$ cat src/rtl/alu_issue_stage_if.sv
// Handshake and operand bundle between the decode side, the ALU issue register and the ALU.
// The stage module uses the slave modport; the producer/consumer environment uses master.
interface alu_issue_stage_if #(
    parameter int XLEN = 32
);
    logic            in_valid;
    logic            in_ready;
    logic [31:0]     instr;
    logic [XLEN-1:0] pc;
    logic [XLEN-1:0] rs1_data;
    logic [XLEN-1:0] rs2_data;
    logic            flush;
    logic            fwd_valid;
    logic [4:0]      fwd_rd;
    logic [XLEN-1:0] fwd_data;
    logic            out_valid;
    logic            out_ready;
    logic [4:0]      alu_op;
    logic [XLEN-1:0] alu_r1;
    logic [XLEN-1:0] alu_r2;
    logic [4:0]      rd;
    logic            rd_we;
    logic            illegal;

    modport master (
        output in_valid, instr, pc, rs1_data, rs2_data, flush,
               fwd_valid, fwd_rd, fwd_data, out_ready,
        input  in_ready, out_valid, alu_op, alu_r1, alu_r2, rd, rd_we, illegal
    );

    modport slave (
        input  in_valid, instr, pc, rs1_data, rs2_data, flush,
               fwd_valid, fwd_rd, fwd_data, out_ready,
        output in_ready, out_valid, alu_op, alu_r1, alu_r2, rd, rd_we, illegal
    );
endinterface

$ cat src/rtl/alu_issue_stage.sv
// Registered ID/EX issue stage for the RV32I ALU: decodes OP/OP-IMM/LUI/AUIPC and registers one op per cycle.
// Define ALU_ISSUE_FORWARD_EN to let the forward bus override register-sourced operands at capture time.
module alu_issue_stage #(
    parameter int XLEN = 32
) (
    input  logic             clk,
    input  logic             rst_n,
    alu_issue_stage_if.slave issue_io
);

    localparam logic [6:0] OPC_OP     = 7'b0110011;
    localparam logic [6:0] OPC_OP_IMM = 7'b0010011;
    localparam logic [6:0] OPC_LUI    = 7'b0110111;
    localparam logic [6:0] OPC_AUIPC  = 7'b0010111;
    localparam logic [6:0] F7_ZERO    = 7'b0000000;
    localparam logic [6:0] F7_ALT     = 7'b0100000;

    typedef enum logic [4:0] {
        ALU_ADD  = 5'd0,
        ALU_SUB  = 5'd1,
        ALU_SLL  = 5'd2,
        ALU_SLT  = 5'd3,
        ALU_SLTU = 5'd4,
        ALU_XOR  = 5'd5,
        ALU_SRL  = 5'd6,
        ALU_SRA  = 5'd7,
        ALU_OR   = 5'd8,
        ALU_AND  = 5'd9
    } aluOp_e;

    logic [6:0]      opcode;
    logic [2:0]      funct3;
    logic [6:0]      funct7;
    logic [4:0]      rs1Idx;
    logic [4:0]      rs2Idx;
    logic [4:0]      rdIdx;
    logic [XLEN-1:0] immI;
    logic [XLEN-1:0] immU;
    logic            fwdRs1;
    logic            fwdRs2;
    logic [XLEN-1:0] rs1Val;
    logic [XLEN-1:0] rs2Val;
    logic            capture;

    aluOp_e          aluOp_d,   aluOp_q;
    logic [XLEN-1:0] aluR1_d,   aluR1_q;
    logic [XLEN-1:0] aluR2_d,   aluR2_q;
    logic            rdWe_d,    rdWe_q;
    logic            illegal_d, illegal_q;
    logic [4:0]      rd_q;
    logic            outValid_q;

    assign opcode = issue_io.instr[6:0];
    assign funct3 = issue_io.instr[14:12];
    assign funct7 = issue_io.instr[31:25];
    assign rs1Idx = issue_io.instr[19:15];
    assign rs2Idx = issue_io.instr[24:20];
    assign rdIdx  = issue_io.instr[11:7];
    assign immI   = {{(XLEN-12){issue_io.instr[31]}}, issue_io.instr[31:20]};
    assign immU   = {issue_io.instr[31:12], 12'b0};

`ifdef ALU_ISSUE_FORWARD_EN
    // Only OP reads rs2 from the register file, so only OP may forward into r2.
    assign fwdRs1 = issue_io.fwd_valid && (issue_io.fwd_rd != 5'd0) && (issue_io.fwd_rd == rs1Idx);
    assign fwdRs2 = issue_io.fwd_valid && (issue_io.fwd_rd != 5'd0) && (issue_io.fwd_rd == rs2Idx)
                    && (opcode == OPC_OP);
`else
    logic unusedFwd;
    assign unusedFwd = issue_io.fwd_valid ^ (^issue_io.fwd_rd) ^ (^issue_io.fwd_data);
    assign fwdRs1    = 1'b0;
    assign fwdRs2    = 1'b0;
`endif

    assign rs1Val = fwdRs1 ? issue_io.fwd_data : issue_io.rs1_data;
    assign rs2Val = fwdRs2 ? issue_io.fwd_data : issue_io.rs2_data;

    // Decode the incoming word into the operation that would be captured this cycle.
    always_comb begin
        aluOp_d   = ALU_ADD;
        aluR1_d   = '0;
        aluR2_d   = '0;
        illegal_d = 1'b0;
        case (opcode)
            OPC_OP: begin
                aluR1_d   = rs1Val;
                aluR2_d   = rs2Val;
                illegal_d = !((funct7 == F7_ZERO) ||
                              ((funct7 == F7_ALT) && ((funct3 == 3'b000) || (funct3 == 3'b101))));
                case (funct3)
                    3'b000:  aluOp_d = issue_io.instr[30] ? ALU_SUB : ALU_ADD;
                    3'b001:  aluOp_d = ALU_SLL;
                    3'b010:  aluOp_d = ALU_SLT;
                    3'b011:  aluOp_d = ALU_SLTU;
                    3'b100:  aluOp_d = ALU_XOR;
                    3'b101:  aluOp_d = issue_io.instr[30] ? ALU_SRA : ALU_SRL;
                    3'b110:  aluOp_d = ALU_OR;
                    default: aluOp_d = ALU_AND;
                endcase
            end
            OPC_OP_IMM: begin
                aluR1_d = rs1Val;
                aluR2_d = immI;
                case (funct3)
                    3'b000:  aluOp_d = ALU_ADD;
                    3'b001: begin
                        aluOp_d   = ALU_SLL;
                        illegal_d = (funct7 != F7_ZERO);
                    end
                    3'b010:  aluOp_d = ALU_SLT;
                    3'b011:  aluOp_d = ALU_SLTU;
                    3'b100:  aluOp_d = ALU_XOR;
                    3'b101: begin
                        aluOp_d   = issue_io.instr[30] ? ALU_SRA : ALU_SRL;
                        illegal_d = (funct7 != F7_ZERO) && (funct7 != F7_ALT);
                    end
                    3'b110:  aluOp_d = ALU_OR;
                    default: aluOp_d = ALU_AND;
                endcase
            end
            OPC_LUI: begin
                aluR2_d = immU;
            end
            OPC_AUIPC: begin
                aluR1_d = issue_io.pc;
                aluR2_d = immU;
            end
            default: begin
                illegal_d = 1'b1;
            end
        endcase
        if ((aluOp_d == ALU_SLL) || (aluOp_d == ALU_SRL) || (aluOp_d == ALU_SRA)) begin
            aluR2_d = {{(XLEN-5){1'b0}}, aluR2_d[4:0]};
        end
        rdWe_d = !illegal_d && (rdIdx != 5'd0);
    end

    assign issue_io.in_ready = !outValid_q || issue_io.out_ready;
    assign capture           = issue_io.in_valid && issue_io.in_ready;

    // Flush beats capture; payload is only loaded on a surviving capture and otherwise held.
    always_ff @(posedge clk or negedge rst_n) begin
        if (!rst_n) begin
            outValid_q <= 1'b0;
            aluOp_q    <= ALU_ADD;
            aluR1_q    <= '0;
            aluR2_q    <= '0;
            rd_q       <= 5'd0;
            rdWe_q     <= 1'b0;
            illegal_q  <= 1'b0;
        end else if (issue_io.flush) begin
            outValid_q <= 1'b0;
        end else if (capture) begin
            outValid_q <= 1'b1;
            aluOp_q    <= aluOp_d;
            aluR1_q    <= aluR1_d;
            aluR2_q    <= aluR2_d;
            rd_q       <= rdIdx;
            rdWe_q     <= rdWe_d;
            illegal_q  <= illegal_d;
        end else if (outValid_q && issue_io.out_ready) begin
            outValid_q <= 1'b0;
        end
    end

    assign issue_io.out_valid = outValid_q;
    assign issue_io.alu_op    = aluOp_q;
    assign issue_io.alu_r1    = aluR1_q;
    assign issue_io.alu_r2    = aluR2_q;
    assign issue_io.rd        = rd_q;
    assign issue_io.rd_we     = rdWe_q;
    assign issue_io.illegal   = illegal_q;

endmodule

$ cat src/flat_wrapper.sv
// flat-port wrapper written by rule: the top's interface ports become plain ports
module alu_issue_stage_flat 
#(
    parameter int XLEN = 32
)
  (clk, rst_n, issue_io_in_valid, issue_io_instr, issue_io_pc, issue_io_rs1_data, issue_io_rs2_data, issue_io_flush, issue_io_fwd_valid, issue_io_fwd_rd, issue_io_fwd_data, issue_io_out_ready, issue_io_in_ready, issue_io_out_valid, issue_io_alu_op, issue_io_alu_r1, issue_io_alu_r2, issue_io_rd, issue_io_rd_we, issue_io_illegal);
  alu_issue_stage_if #(.XLEN(XLEN)) issue_io_i ();
  input  logic clk;
  input  logic rst_n;
  input wire logic [$bits(issue_io_i.in_valid)-1:0] issue_io_in_valid;
  input wire logic [$bits(issue_io_i.instr)-1:0] issue_io_instr;
  input wire logic [$bits(issue_io_i.pc)-1:0] issue_io_pc;
  input wire logic [$bits(issue_io_i.rs1_data)-1:0] issue_io_rs1_data;
  input wire logic [$bits(issue_io_i.rs2_data)-1:0] issue_io_rs2_data;
  input wire logic [$bits(issue_io_i.flush)-1:0] issue_io_flush;
  input wire logic [$bits(issue_io_i.fwd_valid)-1:0] issue_io_fwd_valid;
  input wire logic [$bits(issue_io_i.fwd_rd)-1:0] issue_io_fwd_rd;
  input wire logic [$bits(issue_io_i.fwd_data)-1:0] issue_io_fwd_data;
  input wire logic [$bits(issue_io_i.out_ready)-1:0] issue_io_out_ready;
  output wire logic [$bits(issue_io_i.in_ready)-1:0] issue_io_in_ready;
  output wire logic [$bits(issue_io_i.out_valid)-1:0] issue_io_out_valid;
  output wire logic [$bits(issue_io_i.alu_op)-1:0] issue_io_alu_op;
  output wire logic [$bits(issue_io_i.alu_r1)-1:0] issue_io_alu_r1;
  output wire logic [$bits(issue_io_i.alu_r2)-1:0] issue_io_alu_r2;
  output wire logic [$bits(issue_io_i.rd)-1:0] issue_io_rd;
  output wire logic [$bits(issue_io_i.rd_we)-1:0] issue_io_rd_we;
  output wire logic [$bits(issue_io_i.illegal)-1:0] issue_io_illegal;
  assign issue_io_i.in_valid = issue_io_in_valid;
  assign issue_io_i.instr = issue_io_instr;
  assign issue_io_i.pc = issue_io_pc;
  assign issue_io_i.rs1_data = issue_io_rs1_data;
  assign issue_io_i.rs2_data = issue_io_rs2_data;
  assign issue_io_i.flush = issue_io_flush;
  assign issue_io_i.fwd_valid = issue_io_fwd_valid;
  assign issue_io_i.fwd_rd = issue_io_fwd_rd;
  assign issue_io_i.fwd_data = issue_io_fwd_data;
  assign issue_io_i.out_ready = issue_io_out_ready;
  assign issue_io_in_ready = issue_io_i.in_ready;
  assign issue_io_out_valid = issue_io_i.out_valid;
  assign issue_io_alu_op = issue_io_i.alu_op;
  assign issue_io_alu_r1 = issue_io_i.alu_r1;
  assign issue_io_alu_r2 = issue_io_i.alu_r2;
  assign issue_io_rd = issue_io_i.rd;
  assign issue_io_rd_we = issue_io_i.rd_we;
  assign issue_io_illegal = issue_io_i.illegal;
  alu_issue_stage #(.XLEN(XLEN)) u_core (.clk(clk), .rst_n(rst_n), .issue_io(issue_io_i));
endmodule
$ cat config.mk
export PLATFORM = ihp-sg13g2
export DESIGN_NAME = alu_issue_stage_flat
export DESIGN_NICKNAME = d
export VERILOG_FILES = /design/src/rtl/alu_issue_stage_if.sv /design/src/rtl/alu_issue_stage.sv /design/src/flat_wrapper.sv
export SDC_FILE = /design/constraint.sdc
export NUM_CORES = 1
export LEC_CHECK = 0
export ABC_CLOCK_PERIOD_IN_PS = 1650
export BUFFER_PORTS_ARGS = -buffer_cell sg13g2_buf_2
export CELL_PAD_IN_SITES_DETAIL_PLACEMENT = 1
export CELL_PAD_IN_SITES_GLOBAL_PLACEMENT = 1
export CORE_UTILIZATION = 35
export CTS_BUF_LIST = sg13g2_buf_8 sg13g2_buf_16
export CTS_CLUSTER_DIAMETER = 100
export DETAILED_ROUTE_END_ITERATION = 16
export PLACE_DENSITY = 0.92
export SLEW_MARGIN = 20
export SYNTH_ARGS = -nofsm -noshare
export SYNTH_HDL_FRONTEND = slang
export SYNTH_SLANG_ARGS = --single-unit
export TNS_END_PERCENT = 5
$ cat constraint.sdc
create_clock -name clk -period 1.65 [get_ports clk]
set_clock_uncertainty 0.2 [all_clocks]
set_input_delay 0.33 -clock clk [delete_from_list [all_inputs] [get_ports clk]]
set_output_delay 0.33 -clock clk [all_outputs]
set_load 0.05 [all_outputs]
==> results of run 1 <==
-- cell type report --
| type | instances | area [µm²] |
|---|---|---|
| fill | 1392 | 9920 |
| multi-input combinational | 315 | 3060 |
| clock buffer | 17 | 749 |
| inverter | 10 | 54.4 |
| clock inverter | 4 | 21.8 |
| timing repair buffer | 293 | 2610 |
| tie | 1 | 7.26 |
| sequential | 76 | 3720 |
-- repair_timing --
action	in CTS	in global routing
setup buffers	0	0
hold endpoints to repair	1	0
hold buffers	1	0
endpoints found under the setup margin	0	0
-- where the power goes --
| part | switching (µW) | internal [µW] | total (µW) |
|---|---|---|---|
| logic | 399 | 234 | 633 |
| registers | 36.7 | 2610 | 2640 |
| clock network | 613 | 1460 | 2070 |
-- sequential cells by signal (all words and copies together), names as in the netlist --
name                       count
u_core.issue_io.alu_r1        32
u_core.issue_io.alu_r2        32
u_core.issue_io.rd             5
u_core.issue_io.alu_op         4
u_core.issue_io.illegal        1
u_core.issue_io.out_valid      1
u_core.issue_io.rd_we          1
-- cells by family after synthesis --
group	share of synthesized area, %
compound gates	12.4
flops	50.9
buf+inv	7.22
simple gates	27.9
other cells	0.0992
mux	1.49
-- worst paths after layout --
kind	cells after the start	end	from	slack, ns
max	6	u_core.issue_io.rd[3]$_DFFE_PN0P_	u_core.issue_io.out_valid$_DFFE_PN0P_	0.20
min	3	u_core.issue_io.alu_r1[28]$_DFFE_PN0P_	issue_io_pc[28]	0.03
max reg2reg	6	u_core.issue_io.rd[3]$_DFFE_PN0P_	u_core.issue_io.out_valid$_DFFE_PN0P_	0.20
min reg2reg	2	u_core.issue_io.alu_r2[11]$_DFFE_PN0P_	u_core.issue_io.alu_r2[11]$_DFFE_PN0P_	0.08
max in group asynchronous	3	u_core.issue_io.alu_r2[7]$_DFFE_PN0P_	rst_n	0.78
min in group asynchronous	1	u_core.issue_io.alu_r2[3]$_DFFE_PN0P_	rst_n	0.09
-- routing by layer --
| metal | track usage [%] | routed length [µm] | vias to the layer above |
|---|---|---|---|
| Metal3 | 14.4 | 10100 | 86 |
| Metal1 | - | - | 2180 |
| Metal4 | 0.112 | 513 | 0 |
| Metal2 | 25.2 | 12800 | 2064 |
| Metal5 | 0 | 0 | - |
-- Yosys cell counts (11+ instances only) --
cell type	count	area (µm²)
a221oi_1	20	290
o21ai_1	13	118
buf_1	11	79.8
dfrbpq_1	76	3720
nand2_1	46	334
nor3_1	28	254
a21o_1	26	330
nand3_1	100	907
nor2_1	23	167
a21oi_1	17	154
buf_2	24	218
and2_1	14	127
-- metrics by stage --
step	utilization, %	area [µm²]	std cells	hold slack, ns	setup WS (ns)
2_1_floorplan	-	7310	446	0.183	0.188
3_3_place_gp	46.9	9440	694	0.0753	0.0532
3_5_place_dp	46.9	9440	694	0.0780	-0.0336
4_1_cts	50.8	10200	716	0.0114	0.186
5_1_grt	50.8	10200	716	0.0167	0.0929
6_report	50.8	10200	716	0.0301	0.205
-- worst max-delay path, stage by stage, from the launching register on --
cell and delay (ns):
dfrbpq_1 0.18, nor2b_2 0.14, inv_1 0.08, nand2b_2 0.08, buf_1 0.17, buf_1 0.25
mux2_1 0.22
==> impl_metrics.sql, run 1 <==
INSERT INTO impl_metrics (metric_group, metric, value, unit) VALUES
('floorplanning', 'core_area', '0.0201', 'mm²'),
('cells_and_area', 'layout-area-overhead-vs-synth', '39.8', '%'),
('outcome', 'violations', 'max-fanout violations', ''),
('job', 'cap_violations', '0', ''),
('logic_synthesis', 'synth-seq-cells', '76', ''),
('clock_tree', 'htree_levels', '4', ''),
('place', 'number_of_port_buffers', '209', ''),
('clock_tree', 'ctsLongestPathBuffers', '2', ''),
('setup_path', 'critical_path_arrival', '1.42', 'ns'),
('logic_synthesis', 'ys_seq_area_share', '50.9', '%'),
('setup_path', 'worstSetupEndpointType', 'register', ''),
('detailed_routing', 'wire_per_inst', '32.8', 'µm'),
('clock_tree', 'clock_sink_count', '76', ''),
('clock_tree', 'clk_latency', '0.29', 'ns'),
('min_path', 'min-delay-path-class', 'input port to register', ''),
('detailed_routing', 'via_count', '4330', ''),
('clock_tree', 'cts.reportedPaths.clkPinSlew', '0.03', 'ns'),
('cells_and_area', 'mostFrequentLayoutCell', 'buf_2', ''),
('clock_tree', 'cts_buffer_count', '17', ''),
('logic_synthesis', 'synthesis.instances', '446', ''),
('logic_synthesis', 'synth.cell_area', '0.00731', 'mm²'),
('timing', 'fanout_violations', '1', ''),
('place', 'gp_congestion', '0.577', ''),
('floorplanning', 'die_w', '180', 'µm'),
('grt', 'gr-total-overflow', '0', ''),
('cells_and_area', 'diodes', '0', ''),
('clock_tree', 'clock_tree.root_cell', 'buf_8', ''),
('detailed_routing', 'drt_pre_antenna_iters', '4', ''),
('floorplanning', 'initial_core_util', '36.3', '%'),
('setup_path', 'start_kind', 'register', ''),
('clock_tree', 'cts_resized', '0', ''),
('grt', 'grt_antenna_before_repair', '0', ''),
('grt', 'wire_length_of_the_first_global_routing_pass', '34400', 'µm'),
('timing', 'final.period_utilization', '87.6', '%'),
('logic_synthesis', 'syn-mean-instance-area', '16.4', 'µm²'),
('setup_path', 'worstPathRequired', '1.62', 'ns'),
('outcome', 'run_status', 'finished with violations', ''),
('timing', 'finalCriticalPeriod', '1.45', 'ns'),
('detailed_routing', 'via_density', '6.05', ''),
('timing', 'report.final.setup_viol', '0', ''),
('floorplanning', 'chipHeight', '180', 'µm'),
('timing', 'fin_max_slew_vios', '0', ''),
('detailed_routing', 'number_of_drc_markers_after_the_initial_detailed_route_iteration', '248', ''),
('pwr', 'power_density', '523', 'mW/mm²'),
('floorplanning', 'tapcell.inserted', '0', ''),
('setup_path', 'largest_driver_fanout_on_the_critical_path', '8', ''),
('timing', 'finalHoldViolCount', '0', ''),
('grt', 'grt_max_degree', '17', ''),
('logic_synthesis', 'yosysUniqueCellTypes', '26', ''),
('logic_synthesis', 'synth_ff_type', 'dfrbpq_1', ''),
('logic_synthesis', 'synthesis.nets', '617', ''),
('pwr', 'total_chip_power', '5350', 'µW'),
('cells_and_area', 'num-nets-final', '885', ''),
('pwr', 'ir_worst_vdd', '4.94', 'mV'),
('grt', 'grt_use_total', '9.64', '%'),
('logic_synthesis', 'synth_warnings', '1', ''),
('floorplanning', 'overall_die_area', '0.0322', 'mm²'),
('setup_path', 'criticalPathCategory', 'register to register', ''),
('detailed_routing', 'overall_routed_net_length', '23500', 'µm'),
('place', 'dp_hpwl', '19700', 'µm'),
('timing', 'max_freq', '0.692', 'GHz'),
('timing', 'totalNegativeSetupSlack', '0', 'ns'),
('grt', 'grt_pass1_vias', '4565', ''),
('timing', 'setup_repair_after_global_routing_missed_its_margin', 'false', ''),
('floorplanning', 'io_pins', '249', ''),
('timing', 'worst_pin_slew', '0.337', 'ns'),
('timing', 'slew_headroom', '86.5', '%'),
('clock_tree', 'tritoncts', 'done', ''),
('floorplanning', 'fp-row-count', '37', ''),
('detailed_routing', 'drc_errors', '0', ''),
('cells_and_area', 'drive_gt1_share', '35.2', '%'),
('pwr', 'leakage', '0.622', 'µW'),
('cells_and_area', 'layout.cells.most_common_list', '223 x buf_2, 100 x nand3_1, 76 x dfrbpq_1, 64 x buf_1, 46 x nand2_1', ''),
('detailed_routing', 'antenna_violating_nets_post_route', '0', '');
Note: power is estimated with default switching activity, not from simulation.
==> inputs of run 2 (changes only) <==
--- a/config.mk
+++ b/config.mk
@@ -5,11 +5,12 @@
 export SDC_FILE = /design/constraint.sdc
 export NUM_CORES = 1
 export LEC_CHECK = 0
+export ABC_AREA = 1
 export ABC_CLOCK_PERIOD_IN_PS = 1650
 export BUFFER_PORTS_ARGS = -buffer_cell sg13g2_buf_2
 export CELL_PAD_IN_SITES_DETAIL_PLACEMENT = 1
 export CELL_PAD_IN_SITES_GLOBAL_PLACEMENT = 1
-export CORE_UTILIZATION = 35
+export CORE_UTILIZATION = 34
 export CTS_BUF_LIST = sg13g2_buf_8 sg13g2_buf_16
 export CTS_CLUSTER_DIAMETER = 100
 export DETAILED_ROUTE_END_ITERATION = 16
==> run 2 against run 1 <==
The flow still finishes with violations (max-fanout violations). Sequential share of layout area rose by 0.52 points. Power fell by 4.0%. Fmax rose by 0.26%. Clock power barely moved. Critical path type is now input port to register. Largest cell class unchanged. Largest power group unchanged.
==> impl_metrics.sql, run 2 <==
INSERT INTO impl_metrics (metric_group, metric, value, unit) VALUES
('logic_synthesis', 'synth_top_cell_by_area', 'dfrbpq_1', ''),
('place', 'number_of_port_buffers', '209', ''),
('outcome', 'run_status', 'finished with violations', ''),
('detailed_routing', 'drt_pre_antenna_iters', '4', ''),
('floorplanning', 'initial_core_util', '35.0', '%'),
('logic_synthesis', 'yosysUniqueCellTypes', '27', ''),
('logic_synthesis', 'ys_seq_area_share', '53.2', '%'),
('floorplanning', 'die_w', '178', 'µm'),
('cells_and_area', 'drive_gt1_share', '43.4', '%'),
('cells_and_area', 'final.fill_count', '1416', ''),
('pwr', 'leakage', '0.622', 'µW'),
('clock_tree', 'clock_tree.root_cell', 'buf_8', ''),
('setup_path', 'critical_path_arrival', '1.41', 'ns'),
('cells_and_area', 'stdcell_count', '714', ''),
('grt', 'grt_antenna_before_repair', '0', ''),
('clock_tree', 'cts.reportedPaths.clkPinSlew', '0.03', 'ns'),
('timing', 'totalNegativeSetupSlack', '0', 'ns'),
('place', 'gp_congestion', '0.581', ''),
('timing', 'setup_repair_after_global_routing_missed_its_margin', 'false', ''),
('clock_tree', 'ctsLongestPathBuffers', '2', ''),
('floorplanning', 'io_pins', '249', ''),
('logic_synthesis', 'synthesis.nets', '620', ''),
('place', 'dp_hpwl', '17900', 'µm'),
('grt', 'grt_pass1_vias', '4379', ''),
('min_path', 'hold-path-cell-count', '3', ''),
('floorplanning', 'core_area', '0.0200', 'mm²'),
('logic_synthesis', 'synth.top_cells.by_count', '131 x nand2_1, 76 x dfrbpq_1, 41 x nand2_2', ''),
('logic_synthesis', 'synth_ff_type', 'dfrbpq_1', ''),
('place', 'place_worst_setup_slack', '-0.0589', 'ns'),
('cells_and_area', 'diodes', '0', ''),
('logic_synthesis', 'synth-xor-area-share', '0.207', '%'),
('timing', 'report.final.setup_viol', '0', ''),
('floorplanning', 'fp-row-count', '37', ''),
('setup_path', 'reg2reg_from', 'u_core.issue_io.out_valid$_DFFE_PN0P_', ''),
('detailed_routing', 'overall_routed_net_length', '21500', 'µm'),
('cells_and_area', 'layout-area-overhead-vs-synth', '44.0', '%'),
('detailed_routing', 'antenna_violating_nets_post_route', '0', ''),
('setup_path', 'criticalPathCategory', 'input port to register', ''),
('timing', 'finalCriticalPeriod', '1.44', 'ns'),
('floorplanning', 'chipHeight', '178', 'µm'),
('detailed_routing', 'number_of_drc_markers_after_the_initial_detailed_route_iteration', '180', ''),
('timing', 'finalWorstSetupSlack', '0.208', 'ns'),
('clock_tree', 'clock_sink_count', '76', ''),
('logic_synthesis', 'library_cell_with_the_highest_instance_count_after_synthesis', 'nand2_1', ''),
('min_path', 'hp-start', 'issue_io_instr[10]', ''),
('job', 'cap_violations', '0', ''),
('logic_synthesis', 'synthMuxAreaShare', '1.04', '%'),
('logic_synthesis', 'synth_compound_gate_area_share', '13.2', '%'),
('cells_and_area', 'layout.cells.most_common_list', '228 x buf_2, 131 x nand2_1, 76 x dfrbpq_1, 41 x nand2_2, 39 x o21ai_1', ''),
('setup_path', 'worstSetupEndpointType', 'register', ''),
('cells_and_area', 'mostFrequentLayoutCell', 'buf_2', ''),
('clock_tree', 'cts_setup_buffers', '0', ''),
('grt', 'grt_max_degree', '17', ''),
('timing', 'fanout_violations', '1', ''),
('setup_path', 'largest_driver_fanout_on_the_critical_path', '8', ''),
('min_path', 'min-delay-path-class', 'input port to register', ''),
('pwr', 'power_density', '509', 'mW/mm²'),
('timing', 'finalHoldViolCount', '0', ''),
('logic_synthesis', 'synthSimpleGateAreaFrac', '26.7', '%'),
('grt', 'wire_length_of_the_first_global_routing_pass', '32200', 'µm'),
('logic_synthesis', 'post_synth_main_area_contributors', 'dfrbpq_1 53%, nand2_1 14%, nand2_2 6.4%, a22oi_1 5.9%, o21ai_1 5.1%', ''),
('min_path', 'worst_hold_path.endpoint', 'u_core.issue_io.rd[3]$_DFFE_PN0P_', ''),
('grt', 'grt_use_total', '9.11', '%'),
('timing', 'worst_pin_slew', '0.245', 'ns'),
('detailed_routing', 'drc_errors', '0', ''),
('floorplanning', 'overall_die_area', '0.0318', 'mm²'),
('cells_and_area', 'multi_input_area', '0.00288', 'mm²'),
('cells_and_area', 'layout.area.seq', '0.00372', 'mm²'),
('detailed_routing', 'wire_per_inst', '30.1', 'µm'),
('logic_synthesis', 'synth-seq-cells', '76', ''),
('pwr', 'total_chip_power', '5130', 'µW'),
('logic_synthesis', 'syn-mean-instance-area', '15.6', 'µm²'),
('setup_path', 'worstPathRequired', '1.62', 'ns'),
('floorplanning', 'tapcell.inserted', '0', ''),
('cells_and_area', 'num-nets-final', '883', ''),
('timing', 'final.period_utilization', '87.4', '%'),
('clock_tree', 'htree_levels', '4', ''),
('setup_path', 'start_kind', 'input port', ''),
('setup_path', 'regToRegSetupSlack', '0.23', 'ns'),
('pwr', 'ir_worst_vdd', '15.9', 'mV'),
('logic_synthesis', 'largest_family_of_logic_cells_by_synthesized_area', 'simple AND/OR/NAND/NOR gates', ''),
('setup_path', 'worstReg2RegEnd', 'u_core.issue_io.alu_r1[3]$_DFFE_PN0P_', ''),
('detailed_routing', 'via_density', '5.65', ''),
('timing', 'max_freq', '0.694', 'GHz'),
('timing', 'slew_headroom', '90.2', '%'),
('logic_synthesis', 'netlist.area_leader.share', '53.2', '%'),
('setup_path', 'timing.critical_path.from', 'issue_io_instr[4]', ''),
('clock_tree', 'tritoncts', 'done', ''),
('setup_path', 'worst-r2r-cell-count', '7', ''),
('detailed_routing', 'via_count', '4035', ''),
('clock_tree', 'clk_latency', '0.29', 'ns'),
('place', 'place.detailed.instances', '692', ''),
('clock_tree', 'cts_buffer_count', '17', ''),
('timing', 'fin_max_slew_vios', '0', ''),
('logic_synthesis', 'synth_warnings', '1', ''),
('logic_synthesis', 'synth.cell_area', '0.00700', 'mm²'),
('logic_synthesis', 'synthesis.instances', '449', ''),
('outcome', 'violations', 'max-fanout violations', ''),
('grt', 'gr-total-overflow', '0', '');
-- run 2: timing repair --
action                     4_1_cts  5_1_grt
setup endpoints to repair        0        0
hold endpoints to repair         1        0
resized for setup                0        0
hold buffers                     1        0
-- run 2: layout make-up --
cell class / count / share of cell area (%)
Sequential cell: 76 / 36.9
Multi-Input combinational cell: 321 / 28.6
Clock inverter: 4 / 0.216
Tie cell: 1 / 0.0720
Inverter: 22 / 1.26
Timing Repair Buffer: 273 / 25.5
Clock buffer: 17 / 7.43
-- run 2: cells by family after synthesis --
logic type / after synthesis
AND/OR/NAND/NOR: 222
other: 1
buffers and inverters: 51
flip-flops: 76
XOR/XNOR: 1
AO/OA/AOI/OAI: 94
multiplexers: 4
-- run 2: power by group --
part / total (µW) / switching, µW / internal, µW
clock: 2070 / 615 / 1460
sequential: 2590 / 23.5 / 2570
combinational: 469 / 285 / 183
-- run 2: how the worst max path moves through the flow --
| stage | end |
|---|---|
| final | u_core.issue_io.alu_r2[10]$_DFFE_PN0P_ |
| after detailed placement | u_core.issue_io.alu_r2[10]$_DFFE_PN0P_ |
| after global placement | u_core.issue_io.alu_r2[10]$_DFFE_PN0P_ |
| after floorplan | u_core.issue_io.alu_r2[13]$_DFFE_PN0P_ |
| after CTS | u_core.issue_io.alu_r1[3]$_DFFE_PN0P_ |
| after global routing | u_core.issue_io.alu_r1[3]$_DFFE_PN0P_ |
-- run 2: worst max-delay path, stage by stage --
cell	delay, ns
buf_2	0.06
nand2_1	0.07
nor2b_2	0.08
nand3_1	0.09
buf_4	0.12
nor2_2	0.21
buf_2	0.19
nand2_1	0.08
o21ai_1	0.06
nand2_1	0.08
nand2_1	0.05
-- run 2: metrics by stage --
| step | utilization, % | area, µm² | hold WS (ns) |
|---|---|---|---|
| 2_1_floorplan | - | 7000 | 0.183 |
| 3_3_place_gp | 46.4 | 9280 | 0.0787 |
| 3_5_place_dp | 46.4 | 9290 | 0.0820 |
| 6_report | 50.4 | 10100 | 0.0347 |
| 5_1_grt | 50.4 | 10100 | 0.0304 |
| 4_1_cts | 50.4 | 10100 | 0.0202 |
-- run 2: metal layers --
layer   track usage [%]  wire (µm)  vias up
Metal5                0         14        -
Metal4                0        371        3
Metal3             13.2       8770       67
Metal2             24.4      12400     1887
Metal1                -          -     2078
